### config.mk
export PLATFORM = ihp-sg13g2
export DESIGN_NAME = hdng_pid
export DESIGN_NICKNAME = d
export VERILOG_FILES = /design/src/rtl/hdng_pid.sv
export SDC_FILE = /design/constraint.sdc
export NUM_CORES = 1
export LEC_CHECK = 0
export BUFFER_PORTS_ARGS = -buffer_cell sg13g2_buf_2
export CAP_MARGIN = 25
export CORE_AREA = 35 35 215 218
export CTS_BUF_LIST = sg13g2_buf_4 sg13g2_buf_8 sg13g2_buf_16
export DETAILED_ROUTE_END_ITERATION = 12
export DIE_AREA = 0 0 250 253
export PLACE_DENSITY_LB_ADDON = 0.2
export RECOVER_POWER = 50
export SETUP_SLACK_MARGIN = 0.4
export SLEW_MARGIN = 30
export SYNTH_ARGS = -nofsm -noshare
export SYNTH_HDL_FRONTEND = slang
export SYNTH_SLANG_ARGS = --single-unit
### constraint.sdc
create_clock -name clk -period 3.3 [get_ports clk]
set_input_delay 0.66 -clock clk [delete_from_list [all_inputs] [get_ports clk]]
set_output_delay 0.66 -clock clk [all_outputs]
set_load 0.01 [all_outputs]
### src/rtl/hdng_pid.sv
// Heading PID controller: wrapped heading error -> P/I/D correction -> left/right wheel commands.
// Optional derivative path enabled by defining HDNG_PID_DTERM_EN; 3-cycle sample-to-command pipeline.
module hdng_pid #(
  parameter logic [10:0] FRWRD_MAX   = 11'h2A0,
  parameter logic [7:0]  FRWRD_INC   = 8'h18,
  parameter logic [3:0]  P_COEFF     = 4'h3,
  parameter logic [3:0]  D_COEFF     = 4'h6,
  parameter logic [8:0]  AT_HDNG_THR = 9'h030
) (
  input  logic        clk,
  input  logic        rst,
  input  logic        moving,
  input  logic        hdng_vld,
  input  logic [11:0] dsrd_hdng,
  input  logic [11:0] actl_hdng,
  output logic [11:0] lft_spd,
  output logic [11:0] rght_spd,
  output logic        spd_vld,
  output logic        at_hdng
);

  // Stage registers
  logic               v1, v2;
  logic               mv1, mv2;
  logic signed [9:0]  err1;
  logic [10:0]        frwrd, f2;
  logic signed [13:0] p_reg;
  logic signed [11:0] d_reg;
  logic signed [15:0] integ;

  // Stage 1: wrapped error, saturation, threshold, forward ramp
  logic signed [11:0] err12;
  logic [12:0]        err_abs;
  logic signed [9:0]  err_sat;
  logic               at_nxt;
  logic [11:0]        frwrd_up, frwrd_step;
  logic [10:0]        frwrd_nxt;

  always_comb begin
    err12      = signed'(actl_hdng - dsrd_hdng);
    err_abs    = err12[11] ? 13'(-13'(err12)) : 13'(err12);
    at_nxt     = err_abs < 13'(AT_HDNG_THR);
    err_sat    = err12[9:0];
    if (err12 > 12'sd511)       err_sat = 10'sd511;
    else if (err12 < -12'sd512) err_sat = -10'sd512;
    frwrd_up   = 12'(frwrd) + 12'(FRWRD_INC);
    frwrd_step = 12'(FRWRD_INC) << 1;
    if (moving)
      frwrd_nxt = (frwrd_up > 12'(FRWRD_MAX)) ? FRWRD_MAX : frwrd_up[10:0];
    else
      frwrd_nxt = (12'(frwrd) < frwrd_step) ? 11'd0 : 11'(12'(frwrd) - frwrd_step);
  end

  // Stage 2: proportional product and saturating integrator
  logic signed [13:0] p_nxt;
  logic signed [16:0] integ_sum;
  logic signed [15:0] integ_nxt;

  always_comb begin
    p_nxt     = 14'(err1) * 14'(signed'({1'b0, P_COEFF}));
    integ_sum = 17'(integ) + 17'(err1);
    integ_nxt = integ_sum[15:0];
    if (integ_sum > 17'sd32767)       integ_nxt = 16'sh7FFF;
    else if (integ_sum < -17'sd32768) integ_nxt = 16'sh8000;
  end

`ifdef HDNG_PID_DTERM_EN
  logic signed [9:0]  prev_err;
  logic signed [10:0] diff;
  logic signed [7:0]  diff_sat;
  logic signed [11:0] d_nxt;

  always_comb begin
    diff     = 11'(err1) - 11'(prev_err);
    diff_sat = diff[7:0];
    if (diff > 11'sd127)       diff_sat = 8'sd127;
    else if (diff < -11'sd128) diff_sat = -8'sd128;
    d_nxt    = 12'(diff_sat) * 12'(signed'({1'b0, D_COEFF}));
  end

  always_ff @(posedge clk) begin
    if (rst) begin
      prev_err <= '0;
      d_reg    <= '0;
    end else if (v1) begin
      prev_err <= err1;
      d_reg    <= d_nxt;
    end
  end
`else
  // Derivative term absent; coefficient kept only so the parameter list is build-independent.
  assign d_reg = 12'(D_COEFF) & 12'h000;
`endif

  // Stage 3: combine terms and clamp symmetric wheel commands
  logic signed [13:0] sum;
  logic signed [10:0] pid;
  logic signed [12:0] lft_raw, rght_raw;

  function automatic logic [11:0] sat12(input logic signed [12:0] x);
    if (x > 13'sd2047)       return 12'h7FF;
    else if (x < -13'sd2047) return 12'h801;
    else                     return x[11:0];
  endfunction

  always_comb begin
    sum      = p_reg + 14'(d_reg) + 14'(signed'(integ[15:4]));
    pid      = mv2 ? 11'(sum >>> 3) : 11'sd0;
    lft_raw  = 13'(signed'({2'b00, f2})) + 13'(pid);
    rght_raw = 13'(signed'({2'b00, f2})) - 13'(pid);
  end

  // Each stage advances only on its valid token; forward speed travels with its sample.
  always_ff @(posedge clk) begin
    if (rst) begin
      v1       <= 1'b0;
      v2       <= 1'b0;
      spd_vld  <= 1'b0;
      at_hdng  <= 1'b0;
      mv1      <= 1'b0;
      mv2      <= 1'b0;
      err1     <= '0;
      frwrd    <= '0;
      f2       <= '0;
      p_reg    <= '0;
      integ    <= '0;
      lft_spd  <= '0;
      rght_spd <= '0;
    end else begin
      v1      <= hdng_vld;
      v2      <= v1;
      spd_vld <= v2;
      if (hdng_vld) begin
        err1    <= err_sat;
        mv1     <= moving;
        at_hdng <= at_nxt;
        frwrd   <= frwrd_nxt;
      end
      if (v1) begin
        p_reg <= p_nxt;
        integ <= mv1 ? integ_nxt : 16'sd0;
        mv2   <= mv1;
        f2    <= frwrd;
      end
      if (v2) begin
        lft_spd  <= sat12(lft_raw);
        rght_spd <= sat12(rght_raw);
      end
    end
  end

endmodule

# Word level (Yosys, flattened, before mapping)

Index checks and enable logic that the tools add are counted.
Widths: inputs -> output; s select.

$add $sub $neg: 8
Multiply operators: 1
Order comparisons: 11
Multiplexer cells: 14

Operators by type and width:

| operator              | count |
|---|---|
| $mux 12               | 4 |
| $mux 16               | 3 |
| $mux 11               | 4 |
| $gt 13x12->1 const B  | 2 |
| $lt 13x12->1 const B  | 2 |
| $gt 12x10->1 const B  | 2 |
| $mux 10               | 2 |
| $add 16x10->17        | 1 |
| $gt 17x16->1 const B  | 1 |
| $lt 17x16->1 const B  | 1 |
| $add 14x12->14        | 1 |
| $add 12x11->13        | 1 |
| $lt 13x6->1 const B   | 1 |
| $mul 10x3->13 const B | 1 |
| $mux 13               | 1 |
| $neg 12->13           | 1 |
| $sub 12x11->13        | 1 |
| $add 11x5->12 const B | 1 |
| $lt 12x10->1 const B  | 1 |
| $sub 12x12->12        | 1 |
| $lt 11x6->1 const B   | 1 |
| $sub 11x6->11 const B | 1 |

Flip-flop bits (word level): 92
Input port bits: 28
Output and inout bits: 26

# Logic depth before layout (Yosys ltp)

Gate-level depths: netlist of run 1.

Depth in word-level cells: 6
Mapped depth: 16

# Worst setup path before layout of run 1

No wires, ideal clock.

Path kind: input to register
Start: input port actl_hdng[1]
End: register err1[1]
Data arrival time: 2.427 ns
Data required time: 3.171 ns
Slack: 0.744 ns
Stages on the path: 16
Cell sequence: buf_2 > nor2b_1 > a22oi_1 > nand4_1 > buf_2 > a221oi_1 > or3_1 > a221oi_1 > or2_1 > buf_1 > nor3_1 > or4_1 > a221oi_1 > buf_2 > nor2b_1 > a21oi_1

Longest elaborated chain between the ends: 4
Elaborated cells on any way between the ends: 5

RTL lines:

| item                   | RTL line | text |
|---|---|---|
| start: declaration     | 15       | `input logic [11:0] actl_hdng,` |
| $sub 12x12->12 (*)     | 40       | `err12 = signed'(actl_hdng - dsrd_hdng);` |
| $lt 12x10->1           | 45       | `else if (err12 < -12'sd512) err_sat = -10'sd512;` |
| $mux 10                | 45       |  |
| $mux 10 (*)            | 44       | `if (err12 > 12'sd511) err_sat = 10'sd511;` |
| end signal: assignment | 134      | `err1 <= err_sat;` |
| end: declaration       | 25       | `logic signed [9:0] err1;` |

Every way passes the cells marked *; elsewhere a longest branch is shown, timed or not.
A chain may end at the register's enable or synchronous reset.

# Worst setup path in the final report of run 1

Start: register integ[5]
End: register rght_spd[1]

Longest elaborated chain between the ends: 6
Elaborated cells on any way between the ends: 7

RTL lines:

| item                     | RTL line | text |
|---|---|---|
| start: declaration       | 29       | `logic signed [15:0] integ;` |
| start signal: assignment | 141      | `integ <= mv1 ? integ_nxt : 16'sd0;` |
| $add 14x12->14 (*)       | 107      | `sum = p_reg + 14'(d_reg) + 14'(signed'(integ[15:4]));` |
| $mux 11 (*)              | 108      | `pid = mv2 ? 11'(sum >>> 3) : 11'sd0;` |
| $sub 12x11->13 (*)       | 110      | `rght_raw = 13'(signed'({2'b00, f2})) - 13'(pid);` |
| $lt 13x12->1             | 102      | `else if (x < -13'sd2047) return 12'h801;` |
| $mux 12                  | 102      |  |
| $mux 12 (*)              | 101      | `if (x > 13'sd2047) return 12'h7FF;` |
| end signal: assignment   | 147      | `rght_spd <= sat12(rght_raw);` |
| end: declaration         | 17       | `output logic [11:0] rght_spd,` |

Marked as above.

==> reports/metrics.json, run 1 <==
{
  "outcome": {
    "status": "finished, violations left",
    "violations": "max-fanout violations"
  },
  "global_route": {
    "via_count_of_the_first_global_routing_pass": 6860,
    "globalRouteOverflowTotal": 0,
    "tot_gr_track_use_pct": 5.04,
    "grt_first_pass_wirelength_um": 39100,
    "antenna_found_initial": 0,
    "maximum_number_of_pins_on_one_net_before_global_route_repair": 17
  },
  "detailed_routing": {
    "routed_wirelength_um": 24000,
    "dr_total_vias": 6644,
    "first_pass_iters": 4,
    "drc": 0,
    "ant_nets": 0,
    "detail_route.iter0.violations": 387,
    "wl_per_cell_um": 20.9,
    "vias_per_cell": 5.79
  },
  "final_layout": {
    "largest_reg_flops": 16,
    "finalNonFillerCells": 1147,
    "design.final.nets": 1165,
    "syn2layout_area_growth_pct": 12.9,
    "antenna_cells": 0,
    "layout-drive-gt1-share_pct": 4.53,
    "largest_register": "integ",
    "num-fill-cells": 2047
  },
  "critical_path": {
    "timing.critical_path.required_ps": 3470,
    "worst_ep_arrival_time_ps": 2840,
    "critPathKind": "register to register",
    "worstSetupStartpoint": "integ[5]",
    "crit_path_end_kind": "register",
    "reg2reg_from": "integ[5]",
    "start_kind": "register",
    "path_max_fanout": 8
  },
  "synthesis": {
    "synth.most_common_cell": "sg13g2_nor2_1",
    "yosysTopAreaCellShare_pct": 32.2,
    "netlist_top_cells_count": "sg13g2_nor2_1 (109), sg13g2_o21ai_1 (103), sg13g2_nand2_1 (100)",
    "synth_cell_type_count": 34,
    "post_synthesis_sequential_area_ratio_pct": 32.2,
    "synth_top_cells_by_area": "sg13g2_dfrbpq_1 (32%), sg13g2_o21ai_1 (7.3%), sg13g2_a21oi_1 (6.7%)",
    "synth_cells": 1003,
    "postSynth.topFlopCell": "sg13g2_dfrbpq_1",
    "syn_area_sq_um": 12800,
    "yosys_warnings": 1,
    "syn_area_per_cell_sq_um": 12.8,
    "synth.largest_area_cell": "sg13g2_dfrbpq_1",
    "synth_seq_cells": 84
  },
  "clock_tree": {
    "cts.sinks": 84,
    "cts.repair.resized": 0,
    "clk-insertion-delay-late_ps": 300,
    "clock-root-buffer": "sg13g2_buf_8",
    "total_number_of_h_tree_levels": 4,
    "tritoncts": "done",
    "tritoncts.num_buffers": 17,
    "cts.reportedPaths.clkPinSlew_ps": 30,
    "clk_path_buf_depth": 2,
    "hold_buffers": 0
  },
  "sta": {
    "setup-tns-final_ps": 0,
    "maxSlewHeadroom_pct": 79.4,
    "final_report_hold_violation_count": 0,
    "pins_over_their_fanout_limit": 1,
    "max_clock_freq_ghz": 0.374,
    "finalSetupViolCount": 0,
    "worst_tran_pin_value_ps": 516,
    "min_period_ps": 2670,
    "drv_slew": 0,
    "clock-skew-final_ps": 8.56,
    "timing.final.crit_share_pct": 81.0,
    "rsz0062_at_grt": "false"
  },
  "worst_hold_path": {
    "holdCritStartpoint": "rght_spd[11]",
    "worstHoldPathType": "register to register"
  },
  "floorplan": {
    "io-pin-count": 54,
    "design.core.area_sq_um": 31900,
    "fp.dieArea_sq_um": 63300,
    "num_rows": 47,
    "die_h_um": 253,
    "num_tap_cells": 0,
    "die_w_um": 250,
    "initial_core_util_pct": 40.1
  },
  "power_and_ir_drop": {
    "fin_total_pwr_w": 0.00287,
    "powerDensity_nw_per_um2": 199,
    "power_leakage_nw": 1130,
    "power.ir.vdd_worst_mv": 8.16
  },
  "placement": {
    "gp_congestion": 0.511,
    "post_placement_cell_count": 1115,
    "dp_hpwl_um": 19100,
    "port_buffers": 53
  },
  "run": {
    "max-cap-violations": 0
  }
}
==> timing repair <==
item                                    CTS  global route
setup buffers                             0             3
endpoints found under the setup margin    0             6
hold endpoints to repair                  0             0
==> report_power, final <==
part	internal [W]	total [W]	switching, W
Clock	0.000736	0.00108	0.000342
Combinational	0.000136	0.000336	0.000200
Sequential	0.00143	0.00146	0.0000285
==> worst max-delay path, stage by stage (launching register included) <==
cell	delay (ps)
sg13g2_dfrbpq_1	240
sg13g2_a22oi_1	140
sg13g2_o21ai_1	160
sg13g2_a221oi_1	470
sg13g2_a21oi_2	200
sg13g2_mux2_1	230
sg13g2_o21ai_1	110
sg13g2_a22oi_1	150
sg13g2_a22oi_1	120
sg13g2_o21ai_1	210
sg13g2_nand2b_2	130
sg13g2_a21oi_2	90
sg13g2_buf_1	190
sg13g2_a21oi_1	90
==> routing by layer <==
layer   global-route usage [%]  wire [um]  up-vias
Metal3                    9.11      11700       59
Metal4                       0        364        0
Metal2                    11.2      11900     2912
Metal5                       0          0        -
Metal1                       -          -     3673
==> layout make-up <==
| type | instances | area [sq um] | share of cell area, % |
|---|---|---|---|
| clock buffer | 17 | 749 | 5.19 |
| clock inverter | 12 | 65.3 | 0.452 |
| inverter | 46 | 250 | 1.73 |
| multi-input combinational | 787 | 7760 | 53.7 |
| sequential | 84 | 4120 | 28.5 |
| tie | 84 | 610 | 4.22 |
| timing repair buffer | 117 | 894 | 6.19 |
==> final timing paths <==
| check | end | cells after the start | slack [ps] |
|---|---|---|---|
| max reg2reg | rght_spd[1] | 13 | 630 |
| min reg2reg | rght_spd[11] | 2 | 300 |
| max | rght_spd[1] | 13 | 630 |
| min | rght_spd[11] | 2 | 300 |
==> cell families (layout without fill, tap and decap cells) <==
kind of cell / after synthesis / count (layout) / share of synthesized area, %
AND/OR/NAND/NOR: 416 / 416 / 27.8
AO/OA/AOI/OAI: 283 / 283 / 22.5
buffers and inverters: 131 / 192 / 7.15
flip-flops: 84 / 84 / 32.2
XOR/XNOR: 73 / 73 / 8.28
multiplexers: 15 / 15 / 2.13
other: 1 / 84 / 0.0567
==> through the flow <==
| step | setup slack [ps] | hold slack (ps) | area, sq um | util [%] |
|---|---|---|---|---|
| global route | 421 | 327 | 14400 | 45.3 |
| detailed placement | 404 | 294 | 13700 | 42.8 |
| finish | 628 | 296 | 14400 | 45.3 |
| global placement | 445 | 288 | 13700 | 42.8 |
| CTS | 639 | 301 | 14500 | 45.4 |
| floorplan | 744 | 280 | 13400 | - |
==> layout by cell type (no fill, tap or decap), types with 30 or more instances in the layout <==
master	n
sg13g2_xnor2_1	55
sg13g2_dfrbpq_1	84
sg13g2_o21ai_1	103
sg13g2_a21oi_1	95
sg13g2_tiehi	84
sg13g2_inv_1	58
sg13g2_nand2_1	100
sg13g2_nor2b_1	34
sg13g2_and2_1	30
sg13g2_a22oi_1	32
sg13g2_nor2_1	109
sg13g2_buf_1	92
sg13g2_nor3_1	33
(Power assumes the default switching activity.)
==> run 2, diff against run 1 <==
- clock period: 3.3 -> 2.8 ns (I/O delays scaled with it)
==> run 2 against run 1 <==
The flow still finishes with violations (max-fanout violations). Clock power increased by 19%. Utilization increased by 0.64 points. Clock-buffer cell count unchanged.
==> reports/metrics.json, run 2 (synthesis results as in run 1) <==
{
  "floorplan": {
    "initial_core_util": {"value": 40.1, "unit": "%", "change": "unchanged"},
    "design.core.area": {"value": 31900, "unit": "sq um", "change": "unchanged"},
    "num_tap_cells": {"value": 0, "change": "unchanged"},
    "die_h": {"value": 253, "unit": "um", "change": "unchanged"},
    "num_rows": {"value": 47, "change": "unchanged"},
    "fp.dieArea": {"value": 63300, "unit": "sq um", "change": "unchanged"},
    "die_w": {"value": 250, "unit": "um", "change": "unchanged"},
    "io-pin-count": {"value": 54, "change": "unchanged"}
  },
  "detailed_routing": {
    "ant_nets": {"value": 0, "change": "unchanged"},
    "dr_total_vias": {"value": 6789, "change": "+2.2%"},
    "wl_per_cell": {"value": 20.8, "unit": "um", "change": "-0.47%"},
    "vias_per_cell": {"value": 5.82, "change": "+0.52%"},
    "detail_route.iter0.violations": {"value": 329, "change": "-15%"},
    "first_pass_iters": {"value": 4, "change": "unchanged"},
    "drc": {"value": 0, "change": "unchanged"},
    "routed_wirelength": {"value": 24300, "unit": "um", "change": "+1.2%"}
  },
  "final_layout": {
    "syn2layout_area_growth_pct": 14.5,
    "antenna_cells": {"value": 0, "change": "unchanged"},
    "layout.cells.most_common": "sg13g2_nor2_1",
    "layout-drive-gt1-share": {"value": 5.57, "unit": "%", "change": "+1.0 points"},
    "largest_reg_flops": {"value": 16, "change": "unchanged"},
    "largest_register": "integ",
    "num-fill-cells": {"value": 2059, "change": "+0.59%"},
    "layout.cells.most_common_list": "sg13g2_nor2_1 (108), sg13g2_o21ai_1 (103), sg13g2_buf_1 (102)",
    "design.final.nets": {"value": 1184, "change": "+1.6%"},
    "final_core_occ": {"value": 45.9, "unit": "%", "change": "+0.64 points"}
  },
  "sta": {
    "clock-skew-final": {"value": 6.23, "unit": "ps", "change": "-2.33 ps"},
    "worst_tran_pin_value": {"value": 283, "unit": "ps", "change": "-232 ps"},
    "drv_slew": {"value": 0, "change": "unchanged"},
    "maxSlewHeadroom": {"value": 88.7, "unit": "%", "change": "+9.3 points"},
    "max_clock_freq_ghz": 0.435,
    "setup-tns-final": {"value": 0, "unit": "ps", "change": "unchanged"},
    "finalSetupViolCount": {"value": 0, "change": "unchanged"},
    "pins_over_their_fanout_limit": {"value": 1, "change": "unchanged"},
    "rsz0062_at_grt": "false",
    "min_period_ps": 2300,
    "timing.final.crit_share_pct": 82.0,
    "final_report_hold_violation_count": {"value": 0, "change": "unchanged"}
  },
  "critical_path": {
    "timing.critical_path.required": {"value": 2970, "unit": "ps", "change": "-500 ps"},
    "critPathKind": "primary input to register",
    "worst_ep_arrival_time": {"value": 2470, "unit": "ps", "change": "-370 ps"},
    "start_kind": "primary input",
    "path_max_fanout": {"value": 7, "change": "-1"},
    "crit_path_end_kind": "register"
  },
  "global_route": {
    "globalRouteOverflowTotal": {"value": 0, "change": "unchanged"},
    "antenna_found_initial": {"value": 0, "change": "unchanged"},
    "via_count_of_the_first_global_routing_pass": {"value": 6837, "change": "-0.34%"},
    "tot_gr_track_use": {"value": 5.11, "unit": "%", "change": "+0.070 points"},
    "maximum_number_of_pins_on_one_net_before_global_route_repair": {"value": 17, "change": "unchanged"},
    "grt_first_pass_wirelength": {"value": 39500, "unit": "um", "change": "+1.0%"}
  },
  "clock_tree": {
    "clk_path_buf_depth": {"value": 2, "change": "unchanged"},
    "cts.reportedPaths.clkPinSlew": {"value": 30, "unit": "ps", "change": "about the same"},
    "hold_buffers": {"value": 0, "change": "unchanged"},
    "clock-root-buffer": "sg13g2_buf_8",
    "tritoncts": "done",
    "tritoncts.num_buffers": {"value": 17, "change": "unchanged"},
    "clk-insertion-delay-late": {"value": 300, "unit": "ps", "change": "about the same"},
    "cts.sinks": {"value": 84, "change": "unchanged"},
    "total_number_of_h_tree_levels": {"value": 4, "change": "unchanged"}
  },
  "placement": {
    "dp_hpwl": {"value": 19200, "unit": "um", "change": "+0.53%"},
    "gp_congestion": {"value": 0.512, "change": "+0.14%"},
    "port_buffers": {"value": 53, "change": "unchanged"}
  },
  "power_and_ir_drop": {
    "fin_total_pwr": {"value": 0.00340, "unit": "W", "change": "+18%"},
    "power.ir.vdd_worst": {"value": 3.42, "unit": "mV", "change": "-58%"},
    "power_leakage": {"value": 1120, "unit": "nW", "change": "-1.1%"},
    "powerDensity": {"value": 232, "unit": "nW/um^2", "change": "+17%"}
  },
  "worst_hold_path": {
    "worstHoldPathType": "register to register"
  },
  "run": {
    "max-cap-violations": {"value": 0, "change": "unchanged"}
  },
  "outcome": {
    "status": "finished, violations left",
    "violations": "max-fanout violations"
  }
}
run 2: per-layer routing:
| layer | up-vias | wire length (um) | global-route usage (%) |
|---|---|---|---|
| Metal1 | 3712 | - | - |
| Metal2 | 2992 | 12200 | 11.6 |
| Metal3 | 85 | 11600 | 9.02 |
| Metal4 | 0 | 430 | 0.0134 |
| Metal5 | - | 0 | 0 |
run 2: stage by stage:
step	cells	worst slack (ps)	cell area, sq um	hold slack, ps
floorplan	1086	400	13400	280
global placement	1121	218	13700	289
detailed placement	1121	148	13700	297
CTS	1157	409	14600	305
global route	1166	396	14600	323
finish	1166	503	14600	297
run 2: final timing paths:
kind,start,end,slack [ps],depth (start not counted)
hold reg to reg,rght_spd[11],rght_spd[11],300,2
hold / removal,rght_spd[11],rght_spd[11],300,2
setup / recovery,dsrd_hdng[0],err1[1],500,14
setup reg to reg,integ[4],lft_spd[9],570,14
run 2: timing repair:
item                       CTS  global route
gates resized for setup      2             8
setup buffers                7             9
setup endpoints to repair   18            29
hold endpoints to repair     0             0
pin swaps                    5             9
run 2: power by group:
part | internal [W] | total [W] | switching (W)
Combinational | 0.000163 | 0.000399 | 0.000236
Clock | 0.000868 | 0.00128 | 0.000411
Sequential | 0.00168 | 0.00172 | 0.0000338
run 2: worst max-delay path, stage by stage:
cell and delay [ps]:
sg13g2_buf_2 60, sg13g2_nor2b_2 150, sg13g2_a22oi_1 80, sg13g2_nand4_1 90, sg13g2_a221oi_1 90, sg13g2_or3_1 200
sg13g2_a221oi_1 270, sg13g2_or2_2 190, sg13g2_nor3_1 50, sg13g2_or4_1 200, sg13g2_a221oi_1 170, sg13g2_buf_2 160
sg13g2_nor2b_1 120, sg13g2_a21oi_1 70
run 2: area by class of cell:
type / count / area [sq um] / share of cell area (%)
Timing Repair Buffer: 136 / 1090 / 7.45
Inverter: 46 / 250 / 1.71
Multi-Input combinational cell: 787 / 7760 / 53.0
Tie cell: 84 / 610 / 4.16
Clock inverter: 12 / 65.3 / 0.446
Clock buffer: 17 / 749 / 5.12
Sequential cell: 84 / 4120 / 28.1
